<file path="config.mk">
export PLATFORM = asap7
export DESIGN_NAME = if_fetch
export DESIGN_NICKNAME = d
export VERILOG_FILES = /design/src/rtl/if_fetch.sv
export SDC_FILE = /design/constraint.sdc
export NUM_CORES = 1
export LEC_CHECK = 0
export ABC_CLOCK_PERIOD_IN_PS = 1700
export BUFFER_PORTS_ARGS = -buffer_cell BUFx2_ASAP7_75t_R
export CAP_MARGIN = 20
export CORE_UTILIZATION = 37
export CORNER = TC
export DETAILED_ROUTE_END_ITERATION = 10
export MAX_ROUTING_LAYER = M5
export PLACE_DENSITY = 0.61
export REMOVE_ABC_BUFFERS = 1
export SKIP_CTS_REPAIR_TIMING = 1
export SYNTH_ARGS = -nofsm -noshare
export SYNTH_HDL_FRONTEND = slang
export SYNTH_SLANG_ARGS = --single-unit
</file>
<file path="constraint.sdc">
# times in ps, capacitances in fF
create_clock -name clk -period 1700 [get_ports clk]
set_input_delay 170 -clock clk [delete_from_list [all_inputs] [get_ports clk]]
set_output_delay 170 -clock clk [all_outputs]
set_load 3 [all_outputs]
</file>
<file path="src/rtl/if_fetch.sv">
// Instruction-fetch front end: owns the PC, sequences ibus requests and presents instructions to IF/ID.
// Optional FETCH_ALIGN_CHECK_EN: a misaligned PC raises if_adel instead of fetching, then waits for flush.
module if_fetch #(
    parameter int            AW       = 32,
    parameter int            DW       = 32,
    parameter logic [AW-1:0] RESET_PC = AW'(32'hBFC00000)
) (
    input  logic          clk,
    input  logic          rst,
    input  logic          stall,
    input  logic          br_flag,
    input  logic [AW-1:0] br_addr,
    input  logic          flush,
    input  logic [AW-1:0] flush_addr,
    output logic          ibus_en,
    output logic [AW-1:0] ibus_addr,
    input  logic [DW-1:0] ibus_rdata,
    input  logic          ibus_ack,
    output logic [AW-1:0] if_pc,
    output logic [DW-1:0] if_inst,
    output logic          if_valid,
    output logic          if_adel
);

    typedef enum logic [1:0] {S_IDLE, S_REQ, S_HOLD, S_ERR} state_t;

    state_t        state_q;
    logic [AW-1:0] pc_q;
    logic [AW-1:0] pend_addr_q;
    logic [AW-1:0] if_pc_q;
    logic [DW-1:0] buf_inst_q;
    logic [DW-1:0] if_inst_q;
    logic          pend_br_q;
    logic          discard_q;
    logic          if_valid_q;
    logic          if_adel_q;

    logic          pc_ok;
    logic          ack;
    logic          br_take;
    logic [AW-1:0] next_pc_d;

    function automatic logic [AW-1:0] fix_pc(input logic [AW-1:0] a);
`ifdef FETCH_ALIGN_CHECK_EN
        return a;
`else
        return a & ~AW'(3);
`endif
    endfunction

`ifdef FETCH_ALIGN_CHECK_EN
    assign pc_ok = (pc_q[1:0] == 2'b00);
`else
    assign pc_ok = 1'b1;
`endif

    assign ibus_en   = (state_q == S_REQ) && pc_ok;
    assign ibus_addr = pc_q;
    assign ack       = ibus_en && ibus_ack;
    // A branch resolved while the pipeline is being squashed belongs to a dead path.
    assign br_take   = br_flag && !discard_q;
    assign next_pc_d = br_take   ? br_addr     :
                       pend_br_q ? pend_addr_q :
                                   pc_q + AW'(4);

    assign if_pc    = if_pc_q;
    assign if_inst  = if_inst_q;
    assign if_valid = if_valid_q;
    assign if_adel  = if_adel_q;

    always_ff @(posedge clk or posedge rst) begin
        if (rst) begin
            state_q     <= S_IDLE;
            pc_q        <= RESET_PC;
            pend_addr_q <= '0;
            buf_inst_q  <= '0;
            pend_br_q   <= 1'b0;
            discard_q   <= 1'b0;
            if_pc_q     <= '0;
            if_inst_q   <= '0;
            if_valid_q  <= 1'b0;
            if_adel_q   <= 1'b0;
        end else if (flush) begin
            if_valid_q  <= 1'b0;
            if_inst_q   <= '0;
            if_adel_q   <= 1'b0;
            pend_br_q   <= 1'b0;
            pend_addr_q <= flush_addr;
            // An outstanding request cannot be withdrawn; its ack must be swallowed first.
            if (ibus_en && !ibus_ack) begin
                discard_q <= 1'b1;
            end else begin
                discard_q <= 1'b0;
                pc_q      <= fix_pc(flush_addr);
                state_q   <= S_REQ;
            end
        end else begin
            if (br_take) begin
                pend_br_q   <= 1'b1;
                pend_addr_q <= br_addr;
            end
            case (state_q)
                S_IDLE: state_q <= S_REQ;
                S_REQ: begin
                    if (!pc_ok) begin
                        if (!stall) begin
                            if_pc_q    <= pc_q;
                            if_inst_q  <= '0;
                            if_valid_q <= 1'b1;
                            if_adel_q  <= 1'b1;
                            state_q    <= S_ERR;
                        end
                    end else if (ack) begin
                        if (discard_q) begin
                            discard_q <= 1'b0;
                            pc_q      <= fix_pc(pend_addr_q);
                        end else if (!stall) begin
                            if_pc_q    <= pc_q;
                            if_inst_q  <= ibus_rdata;
                            if_valid_q <= 1'b1;
                            if_adel_q  <= 1'b0;
                            pc_q       <= fix_pc(next_pc_d);
                            pend_br_q  <= 1'b0;
                        end else begin
                            buf_inst_q <= ibus_rdata;
                            state_q    <= S_HOLD;
                        end
                    end else if (!stall) begin
                        if_valid_q <= 1'b0;
                    end
                end
                S_HOLD: begin
                    if (!stall) begin
                        if_pc_q    <= pc_q;
                        if_inst_q  <= buf_inst_q;
                        if_valid_q <= 1'b1;
                        if_adel_q  <= 1'b0;
                        pc_q       <= fix_pc(next_pc_d);
                        pend_br_q  <= 1'b0;
                        state_q    <= S_REQ;
                    end
                end
                S_ERR: ;
            endcase
        end
    end

endmodule
</file>
# Word-level counts from Yosys, hierarchy flattened
# Index checks and enable logic that the tools add are counted.
word_totals:
  mem_bits_ro: 0
  n_memories: 0
  out_inout_bits: 99
  wordCells: 93
  register_bits: 166
  latch_bits: 0
  ram_bits: 0
classes:
  n_eq_ne: 12
  n_bitwise: 2
  div_mod_pow: 0
  mul: 0
  n_lt_le_gt_ge: 0
  n_reduce_logical: 20
  shift: 0
  muxes: 48
  n_addsub: 1
op_table:
  columns: ["operator", "count"]
  rows:
  - ["two-way mux 32 bit", 17]
  - ["case mux 32 bit (2 select lines)", 3]
  - ["adder 32 x 3 -> 32 bit (second input constant)", 1]
  - ["two-way mux 1 bit", 18]
  - ["!= test 3 bit (second input constant)", 5]
  - ["two-way mux 2 bit", 6]
  - ["AND reduction 5 bit", 2]
  - ["AND reduction 3 bit", 3]
  - ["!= test 4 bit (second input constant)", 2]
  - ["nonzero test 2 bit", 4]
  - ["!= test 2 bit (second input constant)", 3]
  - ["case mux 1 bit (2 select lines)", 3]
  - ["case mux 2 bit (3 select lines)", 1]
  - ["AND reduction 6 bit", 1]
  - ["AND reduction 4 bit", 1]
  - ["nonzero test 4 bit", 1]
  - ["logical AND 1 bit", 3]
  - ["nonzero test 3 bit", 1]
  - ["equality test 2 x 1 -> 1 bit (second input constant)", 1]
  - ["equality test 2 bit (second input constant)", 1]
  - ["zero test 1 bit", 2]
  - ["zero test 2 bit", 1]
  - ["NOT 1 bit", 2]
  - ["AND reduction 2 bit", 1]

# Longest topological paths before layout
# Gate-level depths: netlist of run 1.
depth:
  word_depth: 8
  mapped_depth: 9
  depth_no_buf: 6

# Worst setup path after synthesis of run 1
# No wires, ideal clock.
synth_timing:
  kind: "input port to flip-flop"
  start: "input flush"
  end: "register buf_inst_q[10]"
  required_ps: 1681.2
  cell_stages: 8
  t_arrival_ps: 388.3
  setup_time_ps: 18.8
  n_path_buf: 3
  setup_slack_ps: 1292.9
  cell_sequence: "BUFx2 > INVx1 > NAND2x1 > OR2x2 > BUFx2 > BUFx2 > NAND2x1 > OA21x2"
synth_via:
  elab_chain_len: 2
synth_rtl:
  columns: ["item", "line", "text"]
  rows:
  - ["start, declared", "13", "input logic flush,"]
  - ["NOT 1 bit (no source line)", null, null]
  - ["AND reduction 5 bit (no source line)", null, null]
  - ["end signal, assigned", "125", "buf_inst_q <= ibus_rdata;"]
  - ["end, declared", "31", "logic [DW-1:0] buf_inst_q;"]
# Every way passes these cells.
# A chain may end at the register's enable or synchronous reset.

# Worst setup path after layout of run 1
layout_timing:
  start: "input flush"
  end: "register buf_inst_q[15]"
# The elaborated chain is that of the path after synthesis.

==> results by group, run 1 <==
Outcome
  • Outcome: completed

STA
  • Final period util: 0.332
  • Fin Setup TNS: 0 ps
  • Unrepaired setup endpoints after global routing: no
  • Worst Clk Skew: 5.63 ps
  • Final Slew Violations: 0
  • Final min period: 565 ps
  • Final hold vios: 0
  • Slew HR: 0.291
  • Final setup vio count: 0
  • Worst-Margin Slew: 227 ps
  • Max Fclk: 1770 MHz

Route
  • WL per Instance: 2.64 um
  • DR vias: 11827
  • Number of routed nets with antenna violations: 0
  • First-pass DRT Iterations: 4
  • Via density: 7.70
  • Post-route DRC: 0
  • Drt total wl: 4.05 mm
  • Initial DRC Count: 320

Finish
  • Share of layout cells above drive strength 1: 0.356
  • Fillers: 2075
  • # nets final: 1480
  • Area Overhead vs Synth: 16.2%
  • Ant. Diodes: 0

Pwr
  • Max VDD drop: 0.646 mV
  • Combinational Power Share: 0.378
  • Static Leak: 0.114 uW
  • Reg power frac: 0.377
  • Switching power: 146 uW
  • Design Power: 405 uW
  • Pwr per Cell Area: 2340 nW/um2
  • Clock group share of total power: 0.244
  • Switching Share: 0.359
  • Internal power: 260 uW

Clock tree
  • Worst skew pair latency: 87 ps
  • Root Driver: BUFx4
  • CTS tree: done
  • Clock buffer depth: 2
  • CTS H-tree depth: 4
  • Sink Count: 164
  • Clk slew on worst S/H paths: 18 ps
  • CTS Buf Count: 17

Floorplan
  • I/O Pins: 201
  • # rows: 73
  • Core region area: 394 um2
  • Die Footprint: 486 um2
  • Die height: 22.0 um
  • Die W: 22.0 um
  • Initial Util: 0.378

Global route
  • Largest net degree at the start of global routing: 66
  • GRT Total Usage: 0.131
  • Via count of the first global-routing pass: 10948
  • Global route total overflow: 0
  • Global-route wire length before repair: 6.10 mm

Placement
  • RD Place Congestion: 0.606
  • Detailed-placement wirelength estimate: 2.59 mm
  • Number of I/O port buffers: 196

Setup path
  • Critical Path Slowest Stage Cell: INVx2
  • CP Class: in2reg
  • Worst EP arrival: 627 ps
  • Crit start category: input pin
  • Critical-path cell list: BUFx4 > INVx2 > NAND2x1 > OR2x2 > BUFx3 > OA21x2
  • Worst path required time: 1762 ps
  • Max incr delay on CP: 114 ps
  • Max FO, Critical Path: 64
  • Crit end category: flop

Synthesis
  • FF+latch count, synth: 164
  • Register area share after synthesis: 0.418
  • Yosys cell types: 45
  • Post-Synthesis Cells: 1082
  • Post-Syn Area: 149 um2
  • Most frequent cells after synthesis: 164 x DFFASRHQNx1, 142 x INVx1, 126 x OA21x2
  • Area share of the largest cell type after synthesis: 0.418
  • Async set-reset flop share out of synthesis: 1.00
  • Most common cell in the synthesized netlist: DFFASRHQNx1
  • YS warnings: 1
  • Top FF cell, synth: DFFASRHQNx1
  • Area leader, netlist: DFFASRHQNx1
  • Synth top area cells: DFFASRHQNx1 42%, OA21x2 8.6%, NAND2x1 5.3%, OA211x2 5.0%, INVx1 4.2%
  • Avg Inst Size Synth: 0.137 um2

Min path
  • HP Class: reg2reg

Job
  • Max cap viols: 0
==> cell usage in the layout (no fill, tap or decap), drive strengths merged, types with 21 or more instances in the layout <==
cell type	count
AO21	70
AO221	25
OA211	64
BUF	232
OR3	72
NAND2	90
TIEHI	164
OAI21	23
AND3	35
AOI211	32
INV	150
OR2	21
OA21	126
DFFASRHQN	164
AOI21	23
==> power groups by stage <==
stage	Combinational (uW)	Sequential (uW)	Clock, uW
6_report	153	153	99.0
3_5_place_dp	153	155	0
3_3_place_gp	152	155	0
5_1_grt	161	155	104
2_1_floorplan	113	154	0
4_1_cts	154	153	100
==> state kept, by name, summed over array words and instances, names as in the netlist <==
name         count
if_pc           32
buf_inst_q      32
state_q          2
pend_addr_q     30
if_adel          1
if_inst         32
if_valid         1
ibus_addr       32
discard_q        1
pend_br_q        1
==> final timing paths <==
| check | start | endpoint | slack, ps | depth (start not counted) |
|---|---|---|---|---|
| max | flush | buf_inst_q[15]$_DFFE_PP0P_ | 1135 | 6 |
| min reg2reg | if_inst[24]$_DFFE_PP0P_ | if_inst[24]$_DFFE_PP0P_ | 62 | 1 |
| max in group asynchronous | rst | ibus_addr[31]$_DFFE_PP1P_ | 1372 | 3 |
| max reg2reg | ibus_addr[2]$_DFFE_PP0P_ | ibus_addr[31]$_DFFE_PP1P_ | 1253 | 6 |
| min in group asynchronous | rst | if_inst[16]$_DFFE_PP0P_ | 102 | 2 |
| min | if_inst[24]$_DFFE_PP0P_ | if_inst[24]$_DFFE_PP0P_ | 62 | 1 |
==> final cells by class <==
cell class              instances  area, um2  area share
inverters                     143       6.33      0.0366
repair buffers                209       15.5      0.0894
multi-input cells             679       72.5       0.420
tie cells                     164       7.17      0.0415
clock inverters                 7      0.554     0.00321
clock buffers                  23       4.37      0.0253
flip-flops and latches        164       62.2       0.360
well taps                     146       4.26      0.0246
==> metrics by stage <==
stage	area [um2]	util	hold WS, ps	cells	setup WS (ps)
global placement	168	0.426	63.1	1505	1068
global route	173	0.439	65.2	1535	1123
detailed placement	168	0.426	62.7	1505	1065
finish	173	0.439	62.3	1535	1135
CTS	173	0.439	63.1	1535	1156
floorplan	148	-	60.4	1150	893
==> kinds of logic (layout without fill, tap and decap cells) <==
group	count (synthesis)	count (layout)	share of synthesized area
AOI/OAI and AO/OA	393	393	0.309
xor gates and xnor gates	9	9	0.00990
buffers and inverters	238	382	0.0941
DFF	164	164	0.418
other	1	164	0.000294
and+or+nand+nor	277	277	0.169
==> layer usage <==
layer  vias up  wire (um)  GRT usage
M1        4193          -          -
M2        6680       1580      0.237
M3         841       1950      0.203
M4         113        408     0.0254
M5           0        119     0.0254
M6           0          0          -
M7           -          0          -
==> worst max-delay path: cells and delay by family <==
family	cells	cell delay (ps)
buf+inv	3	246
compound gates	1	50
simple gates	2	98
Note: power is estimated with default switching activity, not from simulation.
==> run 2, diff against run 1 <==
--- a/config.mk
+++ b/config.mk
@@ -5,7 +5,7 @@
 export SDC_FILE = /design/constraint.sdc
 export NUM_CORES = 1
 export LEC_CHECK = 0
-export ABC_CLOCK_PERIOD_IN_PS = 1700
+export ABC_CLOCK_PERIOD_IN_PS = 555
 export BUFFER_PORTS_ARGS = -buffer_cell BUFx2_ASAP7_75t_R
 export CAP_MARGIN = 20
 export CORE_UTILIZATION = 37
==> constraint.sdc (replaced) <==
# times in ps, capacitances in fF
create_clock -name clk -period 555 [get_ports clk]
set_input_delay 55.5 -clock clk [delete_from_list [all_inputs] [get_ports clk]]
set_output_delay 55.5 -clock clk [all_outputs]
set_load 3 [all_outputs]
==> run 2 against run 1 <==
- worst setup slack worse by 1000 ps
- critical path depth stayed put
- clock skew is 0.27 ps higher
- routed wire length decreased by 0.25%
- clock power grew to 3.1 times the previous value
- final area is 3.7% higher
- sequential power grew to 3.1 times the previous value
- hold slack got worse by 56 ps
- non-clock buffer count grew 75
==> results by group, run 2 (synthesis results as in run 1) <==
Route
  • DR vias: 11936
  • Number of routed nets with antenna violations: 0
  • Via density: 7.40
  • WL M4: 363 um
  • M2 WL: 1.59 mm
  • WL per Instance: 2.51 um
  • First-pass DRT Iterations: 4
  • M3 wire length: 1.98 mm
  • Initial DRC Count: 317
  • Post-route DRC: 0
  • Drt total wl: 4.04 mm

Setup path
  • Worst Reg2Reg Path Length in Cells: 6
  • Crit end category: flop
  • Worst path required time: 635 ps
  • End of the worst register-to-register path: ibus_addr[31]$_DFFE_PP1P_
  • Worst EP arrival: 523 ps
  • CP Class: reg2reg
  • FF-to-FF Start: ibus_addr[2]$_DFFE_PP0P_
  • Max FO, Critical Path: 21
  • Crit start category: flop
  • R2R Setup Slk: 112 ps

Pwr
  • Reg power frac: 0.375
  • Max VDD drop: 1.96 mV
  • Static Leak: 0.120 uW
  • Combinational Power Share: 0.383
  • Internal power: 790 uW
  • Pwr per Cell Area: 6980 nW/um2
  • Switching power: 462 uW
  • Switching Share: 0.369
  • Clock group share of total power: 0.242

Finish
  • Share of layout cells above drive strength 1: 0.389
  • Area Overhead vs Synth: 20.6%
  • Final Util: 0.455
  • Fillers: 2006
  • Multi-input logic area: 72.5 um2
  • Reg area: 62.2 um2
  • Most frequent cells in the layout: 266 x BUFx2, 164 x DFFASRHQNx1, 164 x TIEHIx1, 140 x INVx1, 126 x OA21x2
  • # nets final: 1555
  • Commonest non-fill, non-tap cell in the layout: BUFx2
  • Non-filler cells, final: 1612
  • Ant. Diodes: 0

STA
  • Unrepaired setup endpoints after global routing: no
  • Setup ws final: 112 ps
  • Max Fclk: 2260 MHz
  • Worst Clk Skew: 5.90 ps
  • Final setup vio count: 0
  • Final Slew Violations: 0
  • Final period util: 0.798
  • Worst-Margin Slew: 215 ps
  • Slew HR: 0.328
  • Final min period: 443 ps
  • Final hold vios: 0

Floorplan
  • Core region area: 394 um2
  • I/O Pins: 201
  • Die height: 22.0 um
  • Die W: 22.0 um
  • Die Footprint: 486 um2
  • # rows: 73
  • Initial Util: 0.378

Clock tree
  • Clock buffer depth: 2
  • Sink Count: 164
  • Root Driver: BUFx4
  • CTS Buf Count: 17
  • Worst skew pair latency: 88 ps
  • CTS H-tree depth: 4
  • CTS tree: done
  • Clk slew on worst S/H paths: 18 ps

Placement
  • Setup WS pre-CTS: 120 ps
  • Detailed-placement wirelength estimate: 2.68 mm
  • Number of I/O port buffers: 196
  • Placed Cells incl. Taps: 1510
  • RD Place Congestion: 0.610

Min path
  • Hold path depth: 4
  • HP Class: in2reg
  • Worst Hold End: pend_addr_q[19]$_DFFE_PP0P_
  • Hold path startpoint: flush_addr[19]

Global route
  • Global route total overflow: 0
  • GRT Total Usage: 0.130
  • Global-route wire length before repair: 6.05 mm
  • Via count of the first global-routing pass: 10676
  • Largest net degree at the start of global routing: 67

Outcome
  • Outcome: completed

Job
  • Max cap viols: 0
run 2: cell count changes in the layout (fill, tap and decap cells not counted), sizes merged:
cell     before  now
BUF         232  304
INV         150  153
CKINVDC       0    2
run 2: worst max-delay path, cell delays in order, from the launching register on:
cell and delay, ps:
DFFASRHQNx1 90, OR4x1 77, OR3x2 81, OR4x1 65, OR5x1 50, AO32x1 30
AO221x2 34
run 2: worst max-delay path by stage:
stage | cells after the start | to | from | slack, ps
6_report | 6 | ibus_addr[31]$_DFFE_PP1P_ | ibus_addr[2]$_DFFE_PP0P_ | 112
5_1_grt | 6 | ibus_addr[31]$_DFFE_PP1P_ | ibus_addr[2]$_DFFE_PP0P_ | 102
4_1_cts | 6 | ibus_addr[31]$_DFFE_PP1P_ | ibus_addr[2]$_DFFE_PP0P_ | 115
3_5_place_dp | 6 | ibus_addr[31]$_DFFE_PP1P_ | ibus_addr[2]$_DFFE_PP0P_ | 120
3_3_place_gp | 6 | ibus_addr[31]$_DFFE_PP1P_ | ibus_addr[2]$_DFFE_PP0P_ | 124
2_1_floorplan | 1 | ibus_addr[22]$_DFFE_PP1P_ | rst | -138
run 2: stage by stage:
stage / setup TNS (ps) / power, uW / area (um2) / hold WS [ps]
2_1_floorplan: -6692 / 817 / 148 / 50.1
6_report: 0 / 1250 / 179 / 6.27
3_3_place_gp: 0 / 942 / 169 / 63.0
4_1_cts: 0 / 1250 / 174 / -17.5
5_1_grt: 0 / 1300 / 179 / -0.0621
3_5_place_dp: 0 / 945 / 169 / 62.7
run 2: area by class of cell:
type | count | area share
Timing Repair Buffer | 284 | 0.120
Tap cell | 146 | 0.0237
Clock inverter | 12 | 0.00878
Sequential cell | 164 | 0.347
Inverter | 143 | 0.0353
Tie cell | 164 | 0.0400
Multi-Input combinational cell | 679 | 0.404
Clock buffer | 20 | 0.0213
run 2: per-layer routing:
| layer | share of wire | global-route usage |
|---|---|---|
| M7 | 0 | - |
| M6 | 0 | - |
| M5 | 0.028 | 0.0244 |
| M4 | 0.090 | 0.0256 |
| M3 | 0.49 | 0.203 |
| M2 | 0.39 | 0.235 |
run 2: power groups by stage:
stage          clock network [uW]  registers, uW  logic (uW)
2_1_floorplan                   0            471         346
3_3_place_gp                    0            474         468
3_5_place_dp                    0            476         470
4_1_cts                       307            469         472
5_1_grt                       319            474         503
6_report                      303            469         479
==> run 3, diff against run 2 <==
--- a/config.mk
+++ b/config.mk
@@ -5,7 +5,7 @@
 export SDC_FILE = /design/constraint.sdc
 export NUM_CORES = 1
 export LEC_CHECK = 0
-export ABC_CLOCK_PERIOD_IN_PS = 555
+export ABC_CLOCK_PERIOD_IN_PS = 450
 export BUFFER_PORTS_ARGS = -buffer_cell BUFx2_ASAP7_75t_R
 export CAP_MARGIN = 20
 export CORE_UTILIZATION = 37
==> constraint.sdc (replaced) <==
# times in ps, capacitances in fF
create_clock -name clk -period 450 [get_ports clk]
set_input_delay 45 -clock clk [delete_from_list [all_inputs] [get_ports clk]]
set_output_delay 45 -clock clk [all_outputs]
set_load 3 [all_outputs]
==> run 3 against run 2 <==
- critical path depth stayed put
- via count is 6.8% higher
- total power up 26%
- first-iteration DRC count down 34%
- hold slack worse by 0.25 ps
- worst setup slack worse by 59 ps
- combinational power rose by 29%
- critical path type unchanged
- critical endpoint is now ibus_addr[28]$_DFFE_PP1P_
==> results by group, run 3 (synthesis results as in run 1) <==
Clock tree
  • CTS H-tree depth: 4
  • Worst skew pair latency: 88 ps
  • Clock buffer depth: 2
  • Sink Count: 164
  • Root Driver: BUFx4
  • CTS Buf Count: 17
  • CTS tree: done
  • Clk slew on worst S/H paths: 18 ps

Setup path
  • Worst path required time: 529 ps
  • R2R Setup Slk: 54 ps
  • Worst Reg2Reg Path Length in Cells: 6
  • CP dominant cell by count: AO21x1
  • CP delay by family, top: compound AO/OA/AOI/OAI gates
  • Max incr delay on CP: 93 ps
  • Worst EP arrival: 476 ps
  • Max FO, Critical Path: 19
  • Crit end category: flop
  • CP Class: reg2reg
  • FF-to-FF Start: state_q[1]$_DFFE_PP0P_
  • Critical-path cell list: INVx1 > AO21x1 > NAND2x1 > OR5x1 > AO21x1 > OA211x2
  • Crit start category: flop
  • Buffers & Inverters on Critical Path: 1
  • Critical Path Slowest Stage Cell: AO21x1
  • End of the worst register-to-register path: ibus_addr[28]$_DFFE_PP1P_

Floorplan
  • Die height: 22.0 um
  • # rows: 73
  • Die Footprint: 486 um2
  • Initial Util: 0.378
  • Die W: 22.0 um
  • Core region area: 394 um2
  • I/O Pins: 201

Pwr
  • Pwr per Cell Area: 8470 nW/um2
  • Static Leak: 0.127 uW
  • Design Power: 1570 uW
  • Internal power: 996 uW
  • Max VDD drop: 2.95 mV
  • Reg power frac: 0.364
  • Switching power: 577 uW
  • Clock group share of total power: 0.242
  • Combinational Power Share: 0.393
  • Switching Share: 0.367

STA
  • Worst-Margin Slew: 187 ps
  • Final min period: 396 ps
  • Slew HR: 0.416
  • Final Slew Violations: 0
  • Unrepaired setup endpoints after global routing: no
  • Final setup vio count: 0
  • Max Fclk: 2520 MHz
  • Worst Clk Skew: 6.06 ps
  • Final hold vios: 0
  • Setup ws final: 53.5 ps
  • Final period util: 0.881

Finish
  • # nets final: 1638
  • Ant. Diodes: 0
  • Most frequent cells in the layout: 335 x BUFx2, 164 x DFFASRHQNx1, 164 x TIEHIx1, 140 x INVx1, 126 x OA21x2
  • Fillers: 2086
  • Commonest non-fill, non-tap cell in the layout: BUFx2
  • Share of layout cells above drive strength 1: 0.422
  • Non-filler cells, final: 1695
  • Area Overhead vs Synth: 24.9%
  • Post-route cell area: 186 um2

Min path
  • Hold path startpoint: br_addr[11]
  • Hold path depth: 4
  • Worst Hold End: pend_addr_q[11]$_DFFE_PP0P_
  • HP Class: in2reg

Route
  • Drt total wl: 4.23 mm
  • WL per Instance: 2.49 um
  • Via density: 7.52
  • Initial DRC Count: 210
  • DR vias: 12752
  • First-pass DRT Iterations: 4
  • Number of routed nets with antenna violations: 0
  • Post-route DRC: 0

Global route
  • Global route total overflow: 0
  • Largest net degree at the start of global routing: 103
  • GRT Total Usage: 0.132
  • Global-route wire length before repair: 6.12 mm
  • Via count of the first global-routing pass: 10724

Placement
  • Placed Cells incl. Taps: 1523
  • RD Place Congestion: 0.623
  • Number of I/O port buffers: 196
  • Setup WS pre-CTS: 62.1 ps
  • Post-DP Area: 170 um2
  • Detailed-placement wirelength estimate: 2.74 mm

Job
  • Max cap viols: 0

Outcome
  • Outcome: completed
run 3: cell count changes in the layout (fill, tap and decap cells not counted), moves of 2 or more:
| cell | before | now |
|---|---|---|
| BUFx2 | 266 | 335 |
| BUFx3 | 11 | 25 |
| BUFx6f | 6 | 3 |
| BUFx10 | 18 | 20 |
run 3: routing by layer:
layer | share of wire | vias up | routed length [um] | track usage
M1 | - | 4512 | - | -
M2 | 0.38 | 7227 | 1620 | 0.241
M3 | 0.49 | 905 | 2050 | 0.202
M4 | 0.10 | 108 | 433 | 0.0257
M5 | 0.028 | 0 | 118 | 0.0261
M6 | 0 | 0 | 0 | -
M7 | 0 | - | 0 | -
run 3: stage by stage:
step                      TNS (ps)  hold WS [ps]  utilization
after global routing             0          1.04        0.472
final                            0          6.02        0.472
after floorplan             -23076          39.6            -
after global placement           0          63.1        0.432
after detailed placement         0          63.2        0.432
after CTS                        0         -28.8        0.446
run 3: area by class of cell:
cell class | count | area (um2) | share of cell area
inverters | 143 | 6.33 | 0.0341
well taps | 146 | 4.26 | 0.0229
multi-input cells | 679 | 72.5 | 0.390
flip-flops and latches | 164 | 62.2 | 0.335
clock buffers | 20 | 3.95 | 0.0213
tie cells | 164 | 7.17 | 0.0386
repair buffers | 367 | 28.0 | 0.151
clock inverters | 12 | 1.36 | 0.00730
run 3: worst max-delay path by stage:
| stage | from | to | slack, ps | depth (start not counted) |
|---|---|---|---|---|
| after floorplan | rst | ibus_addr[22]$_DFFE_PP1P_ | -232 | 1 |
| after global placement | discard_q$_DFFE_PP0P_ | ibus_addr[12]$_DFFE_PP0P_ | 68 | 6 |
| after CTS | discard_q$_DFFE_PP0P_ | ibus_addr[29]$_DFFE_PP1P_ | 59 | 6 |
| final | state_q[1]$_DFFE_PP0P_ | ibus_addr[28]$_DFFE_PP1P_ | 54 | 6 |
| after global routing | state_q[1]$_DFFE_PP0P_ | ibus_addr[28]$_DFFE_PP1P_ | 45 | 6 |
| after detailed placement | discard_q$_DFFE_PP0P_ | ibus_addr[12]$_DFFE_PP0P_ | 62 | 6 |
run 3: power by group through the flow:
stage                     Combinational (uW)  Clock, uW  Sequential [uW]
after global routing                     646        403              578
after global placement                   591          0              580
after CTS                                597        388              573
final                                    619        382              574
after detailed placement                 594          0              582
after floorplan                          427          0              581
run 3: worst register-to-register path: stages, from the launching register on:
cell and delay, ps:
DFFASRHQNx1 88, INVx1 41, AO21x1 93, NAND2x1 54
OR5x1 53, AO21x1 24, OA211x2 35
